The PDK used here is IHP SG13G2 with a modified .lib file: the timing, capacitance and power values were changed, while the .lef, .gds and wire RC files are unchanged. All results below are for the modified .lib, and differ from what the original PDK gives.

===== src/rtl/trace_monitor.sv =====
`default_nettype none
// ============================================================================
// Module   : trace_monitor
// Purpose  : Commit-trace capture buffer (PC / ALU / cycle stamp) with halt
//            detection and stop-full, ring and halt-triggered capture modes.
// Revision : 1.0 - initial release
// ============================================================================
module trace_monitor #(
    parameter int XLEN        = 32,
    parameter int DEPTH       = 16,
    parameter int CW          = 32,
    parameter int HALT_CYCLES = 8
) (
    input  logic                       clock,
    input  logic                       reset_n,
    input  logic                       clear,
    input  logic [1:0]                 mode,
    input  logic                       valid_in,
    input  logic [XLEN-1:0]            pc_in,
    input  logic [XLEN-1:0]            alu_in,
    input  logic                       rd_ready,
    output logic                       rd_valid,
    output logic [XLEN-1:0]            rd_pc,
    output logic [XLEN-1:0]            rd_alu,
    output logic [CW-1:0]              rd_cycle,
    output logic [$clog2(DEPTH):0]     count,
    output logic                       overflow,
    output logic                       halted,
    output logic [CW-1:0]              cycle
);

    localparam int c_AW   = $clog2(DEPTH);
    localparam int c_CNTW = c_AW + 1;
    localparam int c_SW   = $clog2(HALT_CYCLES + 1);

    localparam logic [1:0] c_MODE_OFF       = 2'd0;
    localparam logic [1:0] c_MODE_STOP_FULL = 2'd1;
    localparam logic [1:0] c_MODE_HALT_TRIG = 2'd3;

    localparam logic [c_CNTW-1:0] c_DEPTH_CNT = c_CNTW'(DEPTH);
    localparam logic [c_SW-1:0]   c_HALT_MAX  = c_SW'(HALT_CYCLES);

    logic [XLEN-1:0]   r_mem_pc  [DEPTH];
    logic [XLEN-1:0]   r_mem_alu [DEPTH];
    logic [CW-1:0]     r_mem_cyc [DEPTH];

    logic [c_AW-1:0]   r_head;
    logic [c_AW-1:0]   r_tail;
    logic [c_CNTW-1:0] r_count;
    logic              r_overflow;
    logic              r_halted;
    logic [CW-1:0]     r_cycle;
    logic [c_SW-1:0]   r_streak;
    logic [XLEN-1:0]   r_last_pc;
    logic              r_have_last;

    logic              w_full;
    logic              w_empty;
    logic              w_frozen;
    logic              w_push_req;
    logic              w_pop;
    logic              w_write;
    logic              w_drop;
    logic              w_overwrite;
    logic              w_advance;
    logic              w_same_pc;
    logic [c_SW-1:0]   w_streak_next;

    assign w_full     = (r_count == c_DEPTH_CNT);
    assign w_empty    = (r_count == '0);
    assign w_frozen   = (mode == c_MODE_HALT_TRIG) && r_halted;
    assign w_push_req = valid_in && (mode != c_MODE_OFF) && !w_frozen;
    assign w_pop      = !w_empty && rd_ready;

    // When full the tail equals the head, so a ring-mode write lands on the
    // oldest slot and the head must advance whether or not a pop occurs.
    assign w_write     = w_push_req && (!w_full || (mode != c_MODE_STOP_FULL));
    assign w_drop      = w_push_req && w_full && (mode == c_MODE_STOP_FULL);
    assign w_overwrite = w_push_req && w_full && (mode != c_MODE_STOP_FULL) && !w_pop;
    assign w_advance   = w_pop || w_overwrite;

    assign w_same_pc     = r_have_last && (pc_in == r_last_pc);
    assign w_streak_next = !w_same_pc                ? c_SW'(1)   :
                           (r_streak == c_HALT_MAX)  ? c_HALT_MAX :
                                                       r_streak + c_SW'(1);

    always_ff @(posedge clock) begin
        if (!clear && w_write) begin
            r_mem_pc[r_tail]  <= pc_in;
            r_mem_alu[r_tail] <= alu_in;
            r_mem_cyc[r_tail] <= r_cycle;
        end
    end

    always_ff @(posedge clock or negedge reset_n) begin
        if (!reset_n) begin
            r_cycle <= '0;
        end else begin
            r_cycle <= r_cycle + CW'(1);
        end
    end

    always_ff @(posedge clock or negedge reset_n) begin
        if (!reset_n) begin
            r_head      <= '0;
            r_tail      <= '0;
            r_count     <= '0;
            r_overflow  <= 1'b0;
            r_halted    <= 1'b0;
            r_streak    <= '0;
            r_last_pc   <= '0;
            r_have_last <= 1'b0;
        end else if (clear) begin
            r_head      <= '0;
            r_tail      <= '0;
            r_count     <= '0;
            r_overflow  <= 1'b0;
            r_halted    <= 1'b0;
            r_streak    <= '0;
            r_have_last <= 1'b0;
        end else begin
            if (w_write) begin
                r_tail <= r_tail + c_AW'(1);
            end
            if (w_advance) begin
                r_head <= r_head + c_AW'(1);
            end
            unique case ({w_write, w_advance})
                2'b10:   r_count <= r_count + c_CNTW'(1);
                2'b01:   r_count <= r_count - c_CNTW'(1);
                default: r_count <= r_count;
            endcase
            if (w_drop || w_overwrite) begin
                r_overflow <= 1'b1;
            end
            // Halt detection watches every valid sample, independent of mode.
            if (valid_in) begin
                r_streak    <= w_streak_next;
                r_last_pc   <= pc_in;
                r_have_last <= 1'b1;
                if (w_streak_next == c_HALT_MAX) begin
                    r_halted <= 1'b1;
                end
            end
        end
    end

    assign rd_valid = !w_empty;
    assign rd_pc    = rd_valid ? r_mem_pc[r_head]  : '0;
    assign rd_alu   = rd_valid ? r_mem_alu[r_head] : '0;
    assign rd_cycle = rd_valid ? r_mem_cyc[r_head] : '0;
    assign count    = r_count;
    assign overflow = r_overflow;
    assign halted   = r_halted;
    assign cycle    = r_cycle;

endmodule
`default_nettype wire


===== config.mk =====
export PLATFORM = ihp-sg13g2
export DESIGN_NAME = trace_monitor
export DESIGN_NICKNAME = d
export VERILOG_FILES = /design/src/rtl/trace_monitor.sv
export SDC_FILE = /design/constraint.sdc
export NUM_CORES = 1
export LEC_CHECK = 0
export BUFFER_PORTS_ARGS = -buffer_cell sg13g2_buf_2
export CORE_ASPECT_RATIO = 1.1
export CORE_MARGIN = 35
export CORE_UTILIZATION = 35
export CTS_CLUSTER_DIAMETER = 120
export DETAILED_ROUTE_END_ITERATION = 10
export LIB_FILES = /design/modified/sg13g2_stdcell_typ_1p20V_25C.lib
export PLACE_DENSITY = 0.52
export SETUP_SLACK_MARGIN = 0.05
export SLEW_MARGIN = 10
export SYNTH_ARGS = -nofsm -noshare
export SYNTH_HDL_FRONTEND = slang
export SYNTH_SLANG_ARGS = --single-unit

===== constraint.sdc =====
create_clock -name clock -period 1.7 [get_ports clock]
set_input_delay 0.34 -clock clock [delete_from_list [all_inputs] [get_ports clock]]
set_output_delay 0.34 -clock clock [all_outputs]
set_load 0.005 [all_outputs]

===== ihp-sg13g2_excerpts/config.mk =====
# Some lines of ihp-sg13g2/config.mk
# A value set with ?= is a default, which the design's own settings replace.
export DONT_USE_CELLS += \
sg13g2_lgcp_1 \
sg13g2_sighold \
sg13g2_slgcp_1 \
sg13g2_dfrbp_2
export IO_PLACER_V ?= Metal2
export IO_PLACER_H ?= Metal3
export MIN_ROUTING_LAYER    ?= Metal2
export MAX_ROUTING_LAYER    ?= Metal5

===== ihp-sg13g2_excerpts/tech.lef =====
# Some lines of ihp-sg13g2/lef/sg13g2_tech.lef
LAYER Metal1
  TYPE ROUTING ;
  DIRECTION HORIZONTAL ;
  PITCH 0.42 ;
  WIDTH 0.16 ;
END Metal1
LAYER Metal2
  TYPE ROUTING ;
  DIRECTION VERTICAL ;
  PITCH 0.48 ;
  WIDTH 0.20 ;
END Metal2
LAYER Metal3
  TYPE ROUTING ;
  DIRECTION HORIZONTAL ;
  PITCH 0.42 ;
  WIDTH 0.20 ;
END Metal3
LAYER Metal4
  TYPE ROUTING ;
  DIRECTION VERTICAL ;
  PITCH 0.48 ;
  WIDTH 0.20 ;
END Metal4
LAYER Metal5
  TYPE ROUTING ;
  DIRECTION HORIZONTAL ;
  PITCH 0.42 ;
  WIDTH 0.20 ;
END Metal5
# Some lines of ihp-sg13g2/lef/sg13g2_stdcell.lef
SITE CoreSite
  CLASS CORE ;
  SIZE 0.48 BY 3.78 ;
END CoreSite

===== ihp-sg13g2_excerpts/setRC.tcl =====
# Some lines of ihp-sg13g2/setRC.tcl
# Resistance in kohm and capacitance in pF, per um of wire. Final timing uses extracted values instead.
set_layer_rc -layer Metal2 -resistance 2.53519E-03 -capacitance 1.69121E-04
set_layer_rc -layer Metal3 -resistance 1.54329E-03 -capacitance 1.82832E-04
set_layer_rc -layer Metal4 -resistance 6.31424E-04 -capacitance 1.66454E-04
set_layer_rc -layer Metal5 -resistance 6.84051E-04 -capacitance 8.57431E-05
set_wire_rc -signal -resistance 2.07259E-03 -capacitance 1.73072E-04
set_wire_rc -clock -resistance 2.48603E-03 -capacitance 1.44812E-04

===== ihp-sg13g2_excerpts/modified/cells.lib =====
/* modified .lib (not the original values) */
/* An excerpt, not the whole library; the values are the modified ones that the flow read. Cells:
   for some kinds of gate, the type with the most instances after synthesis of run 1. Some cells of
   the worst setup path after synthesis of run 1 are included. Delay tables are given for some arcs
   of that path, cut to the rows and columns near its slews and loads. Where several tables fit an
   arc's edges, the slowest sets its delay; tables that set no delay on this path are left out.
   Further tables are examples, with their first few index points only. Other cells, attributes and
   tables are omitted. */
/* /design/modified/sg13g2_stdcell_typ_1p20V_25C.lib (modified) */
library (sg13g2_stdcell_typ_1p20V_25C) {
  delay_model : table_lookup;
  capacitive_load_unit (1,pf);
  leakage_power_unit : "1pW";
  time_unit : "1ns";
  voltage_unit : "1V";
  nom_voltage : 1.2;
  power_lut_template (POWER_7x7ds1) {
    variable_1 : input_transition_time;
    variable_2 : total_output_net_capacitance;
  }
  lu_table_template (TIMING_DELAY_7x7ds1) {
    variable_1 : input_net_transition;
    variable_2 : total_output_net_capacitance;
  }
  power_lut_template (passive_POWER_7x1ds1) {
    variable_1 : input_transition_time;
  }
  cell (sg13g2_a221oi_1) {
    area : 14.5152;
    cell_leakage_power : 135.756;
    pin (Y) {
      direction : "output";
      function : "!((A1*A2)+(B1*B2)+C1)";
      max_capacitance : 0.3;
    }
    pin (A1) {
      direction : "input";
      capacitance : 0.00293688;
    }
    pin (A2) {
      direction : "input";
      capacitance : 0.00297245;
    }
    pin (B1) {
      direction : "input";
      capacitance : 0.00289528;
    }
    pin (B2) {
      direction : "input";
      capacitance : 0.00299038;
    }
    pin (C1) {
      direction : "input";
      capacitance : 0.00282734;
    }
  }
  cell (sg13g2_a22oi_1) {
    area : 10.8486;
    pin (Y) {
      direction : "output";
      function : "!((A1*A2)+(B1*B2))";
      max_capacitance : 0.3;
      timing () {
        related_pin : "B1";
        timing_sense : negative_unate;
        timing_type : combinational;
        when : "(A1 * !A2)";
        cell_fall (TIMING_DELAY_7x7ds1) {
          index_1 ("0.0186, 0.0966");
          index_2 ("0.001, 0.0234");
          values ( \
            "0.0416469, 0.140474", \
            "0.0689783, 0.179962" \
          );
        }
      }
    }
    pin (A1) {
      direction : "input";
      capacitance : 0.00307257;
    }
    pin (A2) {
      direction : "input";
      capacitance : 0.00306473;
    }
    pin (B1) {
      direction : "input";
      capacitance : 0.00300749;
    }
    pin (B2) {
      direction : "input";
      capacitance : 0.00298524;
    }
  }
  cell (sg13g2_and2_1) {
    area : 9.072;
    cell_leakage_power : 132.106;
    pin (X) {
      direction : "output";
      function : "(A*B)";
      max_capacitance : 0.3;
      timing () {
        related_pin : "B";
        timing_sense : positive_unate;
        timing_type : combinational;
        cell_rise (TIMING_DELAY_7x7ds1) {
          index_1 ("0.0186, 0.0966, 0.174");
          index_2 ("0.001, 0.0234, 0.039");
          values ( \
            "0.0503137, 0.099192, 0.130141", \
            "0.0722652, 0.121704, 0.152693", \
            "0.0872306, 0.13752, 0.168549" \
          );
        }
      }
    }
    pin (A) {
      direction : "input";
      capacitance : 0.0020849;
    }
    pin (B) {
      direction : "input";
      capacitance : 0.00207962;
    }
  }
  cell (sg13g2_buf_1) {
    area : 7.2576;
    cell_leakage_power : 120.246;
    pin (X) {
      direction : "output";
      function : "A";
      max_capacitance : 0.3;
      internal_power () {
        related_pin : "A";
        rise_power (POWER_7x7ds1) {
          index_1 ("0.0186, 0.0966, 0.174");
          index_2 ("0.001, 0.0234");
          values ( \
            "0.00388581, 0.00416461", \
            "0.00370127, 0.00392979", \
            "0.00372711, 0.00389475" \
          );
        }
      }
    }
    pin (A) {
      direction : "input";
      capacitance : 0.00244446;
    }
  }
  cell (sg13g2_buf_4) {
    area : 14.5152;
    pin (X) {
      direction : "output";
      function : "A";
      max_capacitance : 1.2;
      timing () {
        related_pin : "A";
        timing_sense : positive_unate;
        timing_type : combinational;
        cell_fall (TIMING_DELAY_7x7ds1) {
          index_1 ("0.0186, 0.0966");
          index_2 ("0.001, 0.0936");
          values ( \
            "0.0524535, 0.106383", \
            "0.0838699, 0.138646" \
          );
        }
      }
    }
    pin (A) {
      direction : "input";
      capacitance : 0.00399832;
    }
  }
  cell (sg13g2_dfrbpq_1) {
    area : 48.9888;
    cell_leakage_power : 331.835;
    pin (Q) {
      direction : "output";
      function : "IQ";
      max_capacitance : 0.3;
      timing () {
        related_pin : "CLK";
        timing_sense : non_unate;
        timing_type : rising_edge;
        cell_rise (TIMING_DELAY_7x7ds1) {
          index_1 ("0.0186, 0.0966, 0.174");
          index_2 ("0.001, 0.0234, 0.039");
          values ( \
            "0.110982, 0.157305, 0.188059", \
            "0.137657, 0.184388, 0.215225", \
            "0.155882, 0.202527, 0.233356" \
          );
        }
      }
    }
    pin (CLK) {
      direction : "input";
      capacitance : 0.00276968;
      internal_power () {
        rise_power (passive_POWER_7x1ds1) {
          index_1 ("0.0186, 0.0966");
          values ( \
            "0.00961072, 0.00927463" \
          );
        }
      }
    }
    pin (D) {
      direction : "input";
      capacitance : 0.00141962;
    }
    pin (RESET_B) {
      direction : "input";
      capacitance : 0.00508666;
    }
    ff (IQ,IQN) {
      clear : "RESET_B'";
      clocked_on : "CLK";
      next_state : "D";
    }
  }
  cell (sg13g2_inv_1) {
    area : 5.4432;
    cell_leakage_power : 68.0435;
    pin (Y) {
      direction : "output";
      function : "!(A)";
      max_capacitance : 0.3;
      timing () {
        related_pin : "A";
        timing_sense : negative_unate;
        timing_type : combinational;
        cell_rise (TIMING_DELAY_7x7ds1) {
          index_1 ("0.0186, 0.0966");
          index_2 ("0.001, 0.0234");
          values ( \
            "0.0152179, 0.0628237", \
            "0.0294767, 0.0942605" \
          );
        }
      }
    }
    pin (A) {
      direction : "input";
      capacitance : 0.00260938;
    }
  }
  cell (sg13g2_mux2_1) {
    area : 18.144;
    cell_leakage_power : 169.974;
    pin (X) {
      direction : "output";
      function : "(!S*A0)+(S*A1)";
      max_capacitance : 0.3;
      timing () {
        related_pin : "S";
        timing_sense : negative_unate;
        timing_type : combinational;
        when : "(A0 * !A1)";
        cell_fall (TIMING_DELAY_7x7ds1) {
          index_1 ("0.0186, 0.0966");
          index_2 ("0.001, 0.0234, 0.039");
          values ( \
            "0.102569, 0.151466, 0.1782", \
            "0.127274, 0.176118, 0.202942" \
          );
        }
      }
      internal_power () {
        related_pin : "S";
        rise_power (POWER_7x7ds1) {
          index_1 ("0.0186, 0.0966, 0.174");
          index_2 ("0.001, 0.0234, 0.039");
          values ( \
            "0.00608144, 0.00633644, 0.00635486", \
            "0.00602024, 0.00626231, 0.00630144", \
            "0.00599933, 0.00619397, 0.00623524" \
          );
        }
      }
    }
    pin (A0) {
      direction : "input";
      capacitance : 0.00336447;
    }
    pin (A1) {
      direction : "input";
      capacitance : 0.00349038;
    }
    pin (S) {
      direction : "input";
      capacitance : 0.00611088;
    }
  }
  cell (sg13g2_nand2_1) {
    area : 7.2576;
    cell_leakage_power : 74.746;
    pin (Y) {
      direction : "output";
      function : "!(A*B)";
      max_capacitance : 0.3;
    }
    pin (A) {
      direction : "input";
      capacitance : 0.00317452;
    }
    pin (B) {
      direction : "input";
      capacitance : 0.00327593;
    }
  }
  cell (sg13g2_nand2_2) {
    area : 10.8864;
    pin (Y) {
      direction : "output";
      function : "!(A*B)";
      max_capacitance : 0.6;
      timing () {
        related_pin : "B";
        timing_sense : negative_unate;
        timing_type : combinational;
        cell_rise (TIMING_DELAY_7x7ds1) {
          index_1 ("0.0186, 0.0966");
          index_2 ("0.001, 0.0468");
          values ( \
            "0.0209208, 0.076776", \
            "0.0414568, 0.113478" \
          );
        }
      }
    }
    pin (A) {
      direction : "input";
      capacitance : 0.00615078;
    }
    pin (B) {
      direction : "input";
      capacitance : 0.00628444;
    }
  }
  cell (sg13g2_nor2_1) {
    area : 7.2576;
    cell_leakage_power : 99.5082;
    pin (Y) {
      direction : "output";
      function : "!(A+B)";
      max_capacitance : 0.3;
      timing () {
        related_pin : "A";
        timing_sense : negative_unate;
        timing_type : combinational;
        cell_rise (TIMING_DELAY_7x7ds1) {
          index_1 ("0.0186, 0.0966, 0.174");
          index_2 ("0.001, 0.0234");
          values ( \
            "0.0272661, 0.112396", \
            "0.0426469, 0.132626", \
            "0.0510042, 0.150277" \
          );
        }
      }
    }
    pin (A) {
      direction : "input";
      capacitance : 0.00273661;
    }
    pin (B) {
      direction : "input";
      capacitance : 0.00262715;
    }
  }
  cell (sg13g2_o21ai_1) {
    area : 9.072;
    cell_leakage_power : 103.845;
    pin (Y) {
      direction : "output";
      function : "!((A1+A2)*B1)";
      max_capacitance : 0.3;
      timing () {
        related_pin : "A1";
        timing_sense : negative_unate;
        timing_type : combinational;
        cell_rise (TIMING_DELAY_7x7ds1) {
          index_1 ("0.0186, 0.0966");
          index_2 ("0.001, 0.0234");
          values ( \
            "0.0641678, 0.214682", \
            "0.0915344, 0.245791" \
          );
        }
      }
    }
    pin (A1) {
      direction : "input";
      capacitance : 0.00401214;
    }
    pin (A2) {
      direction : "input";
      capacitance : 0.00397531;
    }
    pin (B1) {
      direction : "input";
      capacitance : 0.00381946;
    }
  }
  cell (sg13g2_tiehi) {
    area : 7.2576;
    cell_leakage_power : 44.7109;
    pin (L_HI) {
      direction : "output";
      function : "1";
    }
  }
  cell (sg13g2_xor2_1) {
    area : 14.5152;
    cell_leakage_power : 114.587;
    pin (X) {
      direction : "output";
      function : "(A^B)";
      max_capacitance : 0.3;
      timing () {
        related_pin : "A";
        timing_sense : non_unate;
        timing_type : combinational;
        cell_rise (TIMING_DELAY_7x7ds1) {
          index_1 ("0.0186, 0.0966, 0.174");
          index_2 ("0.001, 0.0234, 0.039");
          values ( \
            "0.0704714, 0.2288, 0.33724", \
            "0.104808, 0.26852, 0.377312", \
            "0.12582, 0.301956, 0.411659" \
          );
        }
      }
    }
    pin (A) {
      direction : "input";
      capacitance : 0.00488348;
    }
    pin (B) {
      direction : "input";
      capacitance : 0.00436527;
    }
  }
}

The following results are with the modified .lib, not the original.
# Word-level counts from Yosys, hierarchy flattened
# Memories as Yosys holds them, arrays and structs flattened.
# Index checks and enable logic that the tools add are counted.
# totals
regBits	84
ramBits	1536
in_bits	71
out_inout_bits	136
wordCells	79
n_memories	3
# op_classes
addsub	6
n_eq_ne	9
mux	22
bitwise	1
reduce_logical	29
# memory_table
name	depth	word_bits	read_ports	rd_clocked_by_memory_dff	write_ports	line_no	source
r_mem_alu	16	32	1	0	1	44	logic [XLEN-1:0] r_mem_alu [DEPTH];
r_mem_cyc	16	32	1	0	1	45	logic [CW-1:0] r_mem_cyc [DEPTH];
r_mem_pc	16	32	1	0	1	43	logic [XLEN-1:0] r_mem_pc [DEPTH];
# op_table
operator	count
2-to-1 mux 32 bit	3
adder 32 x 1 -> 32 bit (second input constant)	1
== test 32 bit	1
2-to-1 mux 4 bit	8
adder 4 x 1 -> 4 bit (second input constant)	3
nonzero test 2 bit	6
logical AND 1 bit	11
case mux 5 bit (2 select lines)	1
2-to-1 mux 1 bit	9
== test 4 bit (second input constant)	2
adder 5 x 1 -> 5 bit (second input constant)	1
== test 5 bit (second input constant)	1
logical NOT 1 bit	5
logical NOT 5 bit	1
2-to-1 mux 5 bit	1
subtractor 5 x 1 -> 5 bit (second input constant)	1
== test 2 x 1 -> 1 bit (second input constant)	2
== test 2 bit (second input constant)	2
AND reduction 2 bit	2
logical OR 1 bit	3
nonzero test 3 bit	1
inequality test 2 x 1 -> 1 bit (second input constant)	1
inverter 1 bit	1

# Logic depth before layout (Yosys ltp)
# Gate-level depths: netlist of run 1.
# logic_depth
depth_word	11
mapped_depth	13

# Worst setup path before layout of run 1
# Ideal clock, no wire load.
# synth_path
kind	in2reg
start	input port valid_in
end	memory r_mem_cyc[15][22]
setup_time_ns	0.085
t_arrival_ns	1.294
required_ns	1.615
path_slack_ns	0.321
path_stages	13
path_buffers	7
cell_sequence	buf_8 and2_1 a22oi_1 buf_4 nand2_2 buf_8 and4_1 buf_4 and3_2 buf_4 buf_8 buf_8 mux2_1
# synth_between
elab_chain_len	6
# synth_lines
element	line_no	source
start, declared	18	input logic valid_in,
logical AND 1 bit (2 in a row)	72	assign w_push_req = valid_in && (mode != c_MODE_OFF) && !w_frozen;
logical AND 1 bit	77	assign w_write = w_push_req && (!w_full || (mode != c_MODE_STOP_FULL));
logical AND 1 bit	88	if (!clear && w_write) begin
2-to-1 mux 1 bit	88	
2-to-1 mux 1 bit (implied by the code)	91	r_mem_cyc[r_tail] <= r_cycle;
end, declared	45	
# No other way between the ends.

# Worst setup path after layout of run 1
# layout_path
start	register r_head[2]
end	output port rd_pc[3]
# layout_between
elab_chain_len	2
# layout_lines
element	line_no	source
start, declared	47	logic [c_AW-1:0] r_head;
start signal, assigned	126	r_head <= r_head + c_AW'(1);
memory read (16 x 32 bit)	--	
2-to-1 mux 32 bit	149	assign rd_pc = rd_valid ? r_mem_pc[r_head] : '0;
end, declared	23	output logic [XLEN-1:0] rd_pc,
# No other way between the ends.

# Cells and area after synthesis of run 1, for the excerpt's cell types
# synth_cells_by_type
lib_cell	count	total_area_um2
mux2_1	1668	30264.2
dfrbpq_1	1620	79361.9
buf_1	267	1937.8
buf_4	133	1930.5
and2_1	82	743.9
nand2_1	56	406.4
a221oi_1	48	696.7
xor2_1	43	624.2
a22oi_1	29	314.6
o21ai_1	27	244.9
nor2_1	23	166.9
inv_1	12	65.3
nand2_2	1	10.9
tiehi	1	7.3
types not in the excerpt (20)	723	20450.1
total	4733	137225.6

# Cell delays on the worst setup path before layout of run 1
# Ideal clock, no wire load.
# synth_path_start
kind	in2reg
input_arrival_ns	0.3400
# synth_path_arcs
lib_cell	arc	edge_in_out	input_slew_ns	load_cap_pF	cell_delay_ns
buf_8	A->X	rise->rise	0.0000	0.0299	0.0488
and2_1	B->X	rise->rise	0.0231	0.0031	0.0563
a22oi_1	B1->Y	rise->fall	0.0193	0.0038	0.0544
buf_4	A->X	fall->fall	0.0547	0.0201	0.0782
nand2_2	B->Y	fall->rise	0.0264	0.0094	0.0335
buf_8	A->X	rise->rise	0.0287	0.0222	0.0580
and4_1	D->X	rise->rise	0.0210	0.0042	0.1081
buf_4	A->X	rise->rise	0.0311	0.0120	0.0727
and3_2	C->X	rise->rise	0.0252	0.0042	0.0949
buf_4	A->X	rise->rise	0.0266	0.0302	0.0832
buf_8	A->X	rise->rise	0.0396	0.0746	0.0798
buf_8	A->X	rise->rise	0.0426	0.0617	0.0767
mux2_1	S->X	rise->fall	0.0374	0.0014	0.1095
# synth_capture
t_arrival_ns	1.2941
required_ns	1.6154
path_slack_ns	0.3213

The following results are with the modified .lib, not the original.
==> flow_metrics.py, run 1 <==
metrics = {
    "final_layout": {
        "syn_to_final_growth_pct": 24.3,
        "final_util_pct": 44.0,
        "layout.nets": 7191,
        "final_area_mm2": 0.171,
        "fill_cells": 21500,
        "final_layout_size_suffix_gt1_share_pct": 14.5,
        "antenna_cells": 0,
    },
    "drt": {
        "drt_first_pass_iters": 4,
        "drt-initial-drc-count": 1313,
        "wl_per_cell_um": 39.3,
        "via_per_inst": 5.90,
        "remaining_drc_errors": 0,
        "antenna_left": 0,
        "wl_mm": 280,
        "via_count": 42100,
    },
    "clock_tree": {
        "worstSkewPairLatency_ns": 0.38,
        "cts.clk_slew.worst_paths_ns": 0.02,
        "cts_root_buffer": "buf_16",
        "cts_tree": "built",
        "numCtsBuffers": 253,
        "clock_path_buffers": 4,
        "cts.sinks": 1620,
        "h-tree-depth": 5,
    },
    "status": {
        "outcome": "complete, but fails checks",
        "violations": "fanout limit, setup timing",
    },
    "logic_synthesis": {
        "seq_area_frac_synth_pct": 57.8,
        "synth_top_area_share_pct": 57.8,
        "syn_area_per_cell_um2": 29.0,
        "ys_top_cells_by_area": "dfrbpq_1 (58%), mux2_1 (22%), mux4_1 (11%), buf_1 (1.4%), buf_4 (1.4%)",
        "synth-xor-area-share_pct": 0.793,
        "synth_simple_gate_area_share_pct": 1.75,
        "synth_seq_cells": 1620,
        "yosysWarningCount": 1,
        "synthMuxAreaShare_pct": 33.4,
        "synth_top_area_cell": "dfrbpq_1",
        "synthCells": 4733,
        "synth_comb_area_leader": "multiplexers",
        "syn_area_mm2": 0.137,
        "synth_compound_area_share_pct": 1.17,
        "synth_cell_types": 34,
    },
    "floorplan": {
        "num_rows": 172,
        "die-area_mm2": 0.485,
        "tapCellCount": 0,
        "start_util_pct": 35.4,
        "coreArea_mm2": 0.388,
        "die_y_um": 727,
        "die_w_um": 667,
        "io_pins": 207,
    },
    "sta": {
        "maxSlewHeadroom_pct": 79.2,
        "rsz0062_at_grt": "true",
        "max_slew.worst_pin.slew_ns": 0.521,
        "final-setup-viol-count": 93,
        "drv_fanout": 1,
        "tns_ns": -16.04,
        "layout_setup_ws_ns": -0.406,
        "final_hold_viol_count": 0,
        "slew_violations": 0,
        "whs_ns": 0.162,
        "min_period_ns": 2.11,
        "fin_skew_ns": 0.0126,
        "fmax_mhz": 475,
        "period_share_pct": 124,
    },
    "pwr": {
        "combPwrFrac_pct": 14.3,
        "power_density_mw_per_mm2": 532,
        "power_frac_seq_pct": 55.1,
        "pwr-share-clk_pct": 30.6,
        "p_sw_mw": 20.2,
        "finalPower_mw": 90.6,
        "swShare_pct": 22.3,
        "power.internal_mw": 70.4,
        "power_leakage_nw": 11600,
        "peakVddDrop_mv": 20.9,
    },
    "place": {
        "io_buffers": 206,
        "dp_hpwl_mm": 209,
        "post_dp_cell_area_mm2": 0.154,
        "gp_congestion": 0.489,
    },
    "setup_path": {
        "crit_buf_inv": 7,
        "crit_chain": "buf_16 > buf_2 > buf_2 > buf_8 > buf_16 > mux2_1 > a22oi_1 > a21o_1 > a221oi_1 > buf_2 > buf_2",
        "path_class": "reg2out",
        "slowest_stage": "a221oi_1",
        "critical_path_required_ns": 1.36,
        "cp_data_arrival_time_ns": 1.77,
        "critPathMostFrequentCell": "buf_2",
        "end_kind": "output pin",
        "r2r_cells": 8,
        "critPathLaunchType": "register",
        "cp.depth": 11,
        "cpPeakStageDelay_ns": 0.32,
        "crit_fanout": 8,
        "cp_top_family": "buffers and inverters",
    },
    "global_route": {
        "grt_usage_pct": 7.30,
        "grt_pass1_vias": 48200,
        "grt_pass1_wl_mm": 405,
        "overflow": 0,
        "antenna_found_initial": 2,
        "grt_max_degree": 17,
    },
    "run": {
        "max_cap_viol_count": 0,
    },
    "hold_path": {
        "holdPathStages": 2,
        "worstHoldPathType": "in2reg",
    },
}
[sequential cells by signal, summed over array words and instances, names as in the netlist]
name,flops
r_have_last,1
r_tail,4
halted,1
r_head,4
r_streak,4
count,5
r_mem_pc,512
overflow,1
r_mem_alu,512
cycle,32
r_mem_cyc,512
r_last_pc,32
[layout make-up]
cell class              count  area (um^2)  share of cell area (%)
multi-input cells        2549        50900                    29.9
repair buffers           1148        16900                    9.91
clock buffers             267        12100                    7.09
inverters                  12         67.1                  0.0394
tie cells                1536        11100                    6.54
flip-flops and latches   1620        79400                    46.5
clock inverters             1         10.9                 0.00638
[stage by stage]
stage | setup WS (ns) | instances
3_5_place_dp | -0.239 | 6764
5_1_grt | -0.685 | 7133
3_3_place_gp | -0.232 | 6764
6_report | -0.406 | 7133
2_1_floorplan | 0.321 | 6268
4_1_cts | -0.623 | 7125
[placed cells by master (no fill, tap or decap), types with 29 or more instances in the layout]
| cell | instances |
|---|---|
| a221oi_1 | 48 |
| a22oi_1 | 29 |
| and2_1 | 75 |
| buf_1 | 355 |
| buf_16 | 353 |
| buf_2 | 331 |
| buf_4 | 121 |
| buf_8 | 203 |
| dfrbpq_1 | 1617 |
| dlygate4sd3_1 | 52 |
| mux2_1 | 1668 |
| mux4_1 | 408 |
| nand2_1 | 55 |
| nand2b_1 | 31 |
| tiehi | 1536 |
| xnor2_1 | 32 |
| xor2_1 | 43 |
[timing repair]
action,CTS,global route
setup endpoints to repair,97,97
hold endpoints to repair,121,2
setup buffers,43,7
hold buffers,50,2
pin swaps,52,29
gates resized for setup,349,10
[cells in the mapped netlist]
library cell     n
nand3b_1         4
nand2b_1        31
buf_2           57
mux4_1         408
dfrbpq_1      1620
nand4_1         10
xor2_1          43
nor2b_2          1
inv_1           12
a22oi_1         29
o21ai_1         27
and3_2           1
a21o_1          22
nor4_2           3
mux2_1        1668
nor2b_1          6
nand3_1         22
nor3_1           5
nor3_2           2
buf_8           81
and4_1           4
and2_1          82
nor2_1          23
xnor2_1         32
tiehi            1
nand2_2          1
a21oi_1          8
a221oi_1        48
nor4_1           9
buf_1          267
and3_1           4
buf_16          13
buf_4          133
nand2_1         56
[path summary, 6_finish.rpt]
path                            startpoint               to  slack (ns)
hold / removal                    pc_in[3]     r_last_pc[3]        0.16
hold reg to reg            r_mem_alu[2][6]  r_mem_alu[2][6]        0.22
setup / recovery                 r_head[2]         rd_pc[3]       -0.41
setup reg to reg                  cycle[7]        cycle[30]        0.24
min in group asynchronous          reset_n      r_streak[2]        0.21
max in group asynchronous          reset_n        cycle[15]        1.05
[metal layers]
| layer | wire (um) | GRT usage, % | vias to the layer above |
|---|---|---|---|
| Metal5 | 0 | 0 | - |
| Metal2 | 144000 | 16.5 | 19500 |
| Metal4 | 1210 | 0 | 0 |
| Metal3 | 135000 | 13.0 | 146 |
| Metal1 | - | - | 22400 |
[cell families after synthesis]
| family | count (synthesis) |
|---|---|
| mux | 2076 |
| flops | 1620 |
| simple gates | 264 |
| compound gates | 134 |
| other cells | 1 |
| buf+inv | 563 |
| xor+xnor | 75 |
[power by group through the flow]
stage / sequential, mW / clock, mW / combinational (mW)
6_report: 49.9 / 27.7 / 13.0
3_3_place_gp: 50.2 / 0 / 12.5
5_1_grt: 50.2 / 29.5 / 14.5
4_1_cts: 50.0 / 28.1 / 13.4
2_1_floorplan: 49.8 / 0 / 7.67
3_5_place_dp: 50.3 / 0 / 12.5
Note: power is estimated with default switching activity, not from simulation.
==> run 2: changes to the inputs <==
Settings changed: CELL_PAD_IN_SITES_DETAIL_PLACEMENT set to 2, CELL_PAD_IN_SITES_GLOBAL_PLACEMENT set to 2, PLACE_DENSITY 0.52 to 0.63.
The following results are with the modified .lib, not the original.
==> run 2 against run 1 <==
The run still ends with fanout limit, setup timing unresolved. Clock skew decreased by 0.0034 ns. Via count grew 1.6%. Sequential share of layout area is 0.083 points higher. Critical path depth unchanged. Hold slack lost 0.0014 ns. First-iteration DRC count rose by 1.1%. Utilization decreased by 0.076 points. Die area unchanged. Power increased by 0.76%. Combinational power grew 4%. Critical endpoint is now rd_pc[1]. Largest cell class unchanged.
==> flow_metrics.py, run 2 (synthesis gave the netlist of run 1 again) <==
metrics = {
    "drt": {
        "wl_per_cell_um": 42.3,
        "drt-initial-drc-count": 1327,
        "remaining_drc_errors": 0,
        "drt_first_pass_iters": 5,
        "via_count": 42700,
        "antenna_left": 0,
        "via_per_inst": 5.95,
        "wl_mm": 304,
    },
    "sta": {
        "drv_fanout": 2,
        "fin_skew_ns": 0.00918,
        "final-setup-viol-count": 94,
        "slew_violations": 0,
        "final_hold_viol_count": 0,
        "fmax_mhz": 501,
        "rsz0062_at_grt": "true",
        "maxSlewHeadroom_pct": 83.3,
        "whs_ns": 0.161,
        "period_share_pct": 117,
        "min_period_ns": 2.00,
        "tns_ns": -13.45,
        "layout_setup_ws_ns": -0.296,
        "max_slew.worst_pin.slew_ns": 0.419,
    },
    "clock_tree": {
        "cts.sinks": 1620,
        "numCtsBuffers": 253,
        "cts_tree": "built",
        "h-tree-depth": 5,
        "worstSkewPairLatency_ns": 0.39,
        "cts_root_buffer": "buf_16",
        "clock_path_buffers": 4,
        "cts.clk_slew.worst_paths_ns": 0.02,
    },
    "hold_path": {
        "worstHoldPathType": "in2reg",
    },
    "pwr": {
        "combPwrFrac_pct": 14.8,
        "power_leakage_nw": 11500,
        "p_sw_mw": 20.7,
        "power_frac_seq_pct": 54.7,
        "pwr-share-clk_pct": 30.5,
        "power.internal_mw": 70.7,
        "power_density_mw_per_mm2": 537,
        "swShare_pct": 22.6,
        "peakVddDrop_mv": 17.5,
    },
    "final_layout": {
        "syn_to_final_growth_pct": 24.0,
        "layout.nets": 7235,
        "final_layout_size_suffix_gt1_share_pct": 14.9,
        "layout_common_cells": "mux2_1 (1668), dfrbpq_1 (1615), tiehi (1536), mux4_1 (408), buf_2 (364)",
        "top_regs": "r_mem_alu (512), r_mem_cyc (512), r_mem_pc (512)",
        "layout_commonest_cell": "mux2_1",
    },
    "global_route": {
        "overflow": 0,
        "grt_usage_pct": 7.93,
        "antenna_found_initial": 2,
        "grt_max_degree": 17,
        "grt_pass1_wl_mm": 439,
        "grt_pass1_vias": 50300,
    },
    "run": {
        "max_cap_viol_count": 0,
    },
    "place": {
        "dp_slack_ns": -0.187,
        "gp_congestion": 0.489,
        "io_buffers": 206,
        "dp_hpwl_mm": 230,
    },
    "setup_path": {
        "path_class": "reg2out",
        "critical_path_required_ns": 1.36,
        "crit_fanout": 5,
        "cp_data_arrival_time_ns": 1.66,
        "critPathLaunchType": "register",
        "end_kind": "output pin",
    },
    "floorplan": {
        "tapCellCount": 0,
        "io_pins": 207,
        "die_y_um": 727,
        "coreArea_mm2": 0.388,
        "start_util_pct": 35.4,
        "num_rows": 172,
        "die_w_um": 667,
        "die-area_mm2": 0.485,
    },
    "status": {
        "violations": "fanout limit, setup timing",
        "outcome": "complete, but fails checks",
    },
}
run 2: layer usage:
metal	track usage (%)	routed length [um]	part of all wire, %	vias up
Metal1	-	-	-	22600
Metal2	18.7	163000	54	20100
Metal3	13.5	140000	46	134
Metal4	0	855	0.28	0
Metal5	0	0	0	-
run 2: timing repair:
action,CTS,global route
hold buffers,48,0
setup endpoints to repair,97,160
pin swaps,43,35
setup buffers,42,27
hold endpoints to repair,120,0
gates resized for setup,314,69
run 2: final cells by class:
type                            count  area, um^2
Fill cell                       22600      218000
Sequential cell                  1620       79400
Multi-Input combinational cell   2549       50900
Timing Repair Buffer             1192       16600
Clock buffer                      267       12100
Tie cell                         1536       11100
Inverter                           12        70.8
Clock inverter                      2        18.1
Antenna cell                        1        5.44
run 2: critical path, cell delays in order (launching register included):
cell and delay, ns:
dfrbpq_2 0.17, buf_8 0.09, buf_1 0.06, buf_2 0.07, buf_16 0.06, buf_16 0.06
buf_16 0.07, mux4_1 0.18, o21ai_1 0.07, a221oi_1 0.21, buf_2 0.15, buf_8 0.06
run 2: final timing paths:
check | startpoint | end | slack, ns | cells after the start
min in group asynchronous | reset_n | r_head[2] | 0.40 | 2
max in group asynchronous | reset_n | cycle[19] | 1.00 | 3
setup reg to reg | count[2] | r_mem_cyc[12][5] | 0.21 | 12
hold / removal | pc_in[8] | r_mem_pc[4][8] | 0.16 | 2
setup / recovery | r_head[2] | rd_pc[1] | -0.30 | 11
hold reg to reg | r_mem_cyc[10][22] | r_mem_cyc[10][22] | 0.22 | 1
run 2: through the flow:
step	instance area (um^2)	cells	utilization, %	total power, mW
final	170000	7179	43.9	91.3
after global routing	170000	7178	43.9	95.0
after CTS	169000	7154	43.7	92.0
after detailed placement	154000	6796	39.6	63.3
after global placement	154000	6796	39.6	63.1
after floorplan	148000	6268	-	57.5
run 2: power by group through the flow:
stage | combinational, mW | sequential, mW | clock, mW
2_1_floorplan | 7.67 | 49.8 | 0
3_5_place_dp | 13.0 | 50.3 | 0
3_3_place_gp | 12.9 | 50.2 | 0
6_report | 13.5 | 49.9 | 27.9
4_1_cts | 13.8 | 50.0 | 28.2
5_1_grt | 15.1 | 50.2 | 29.7
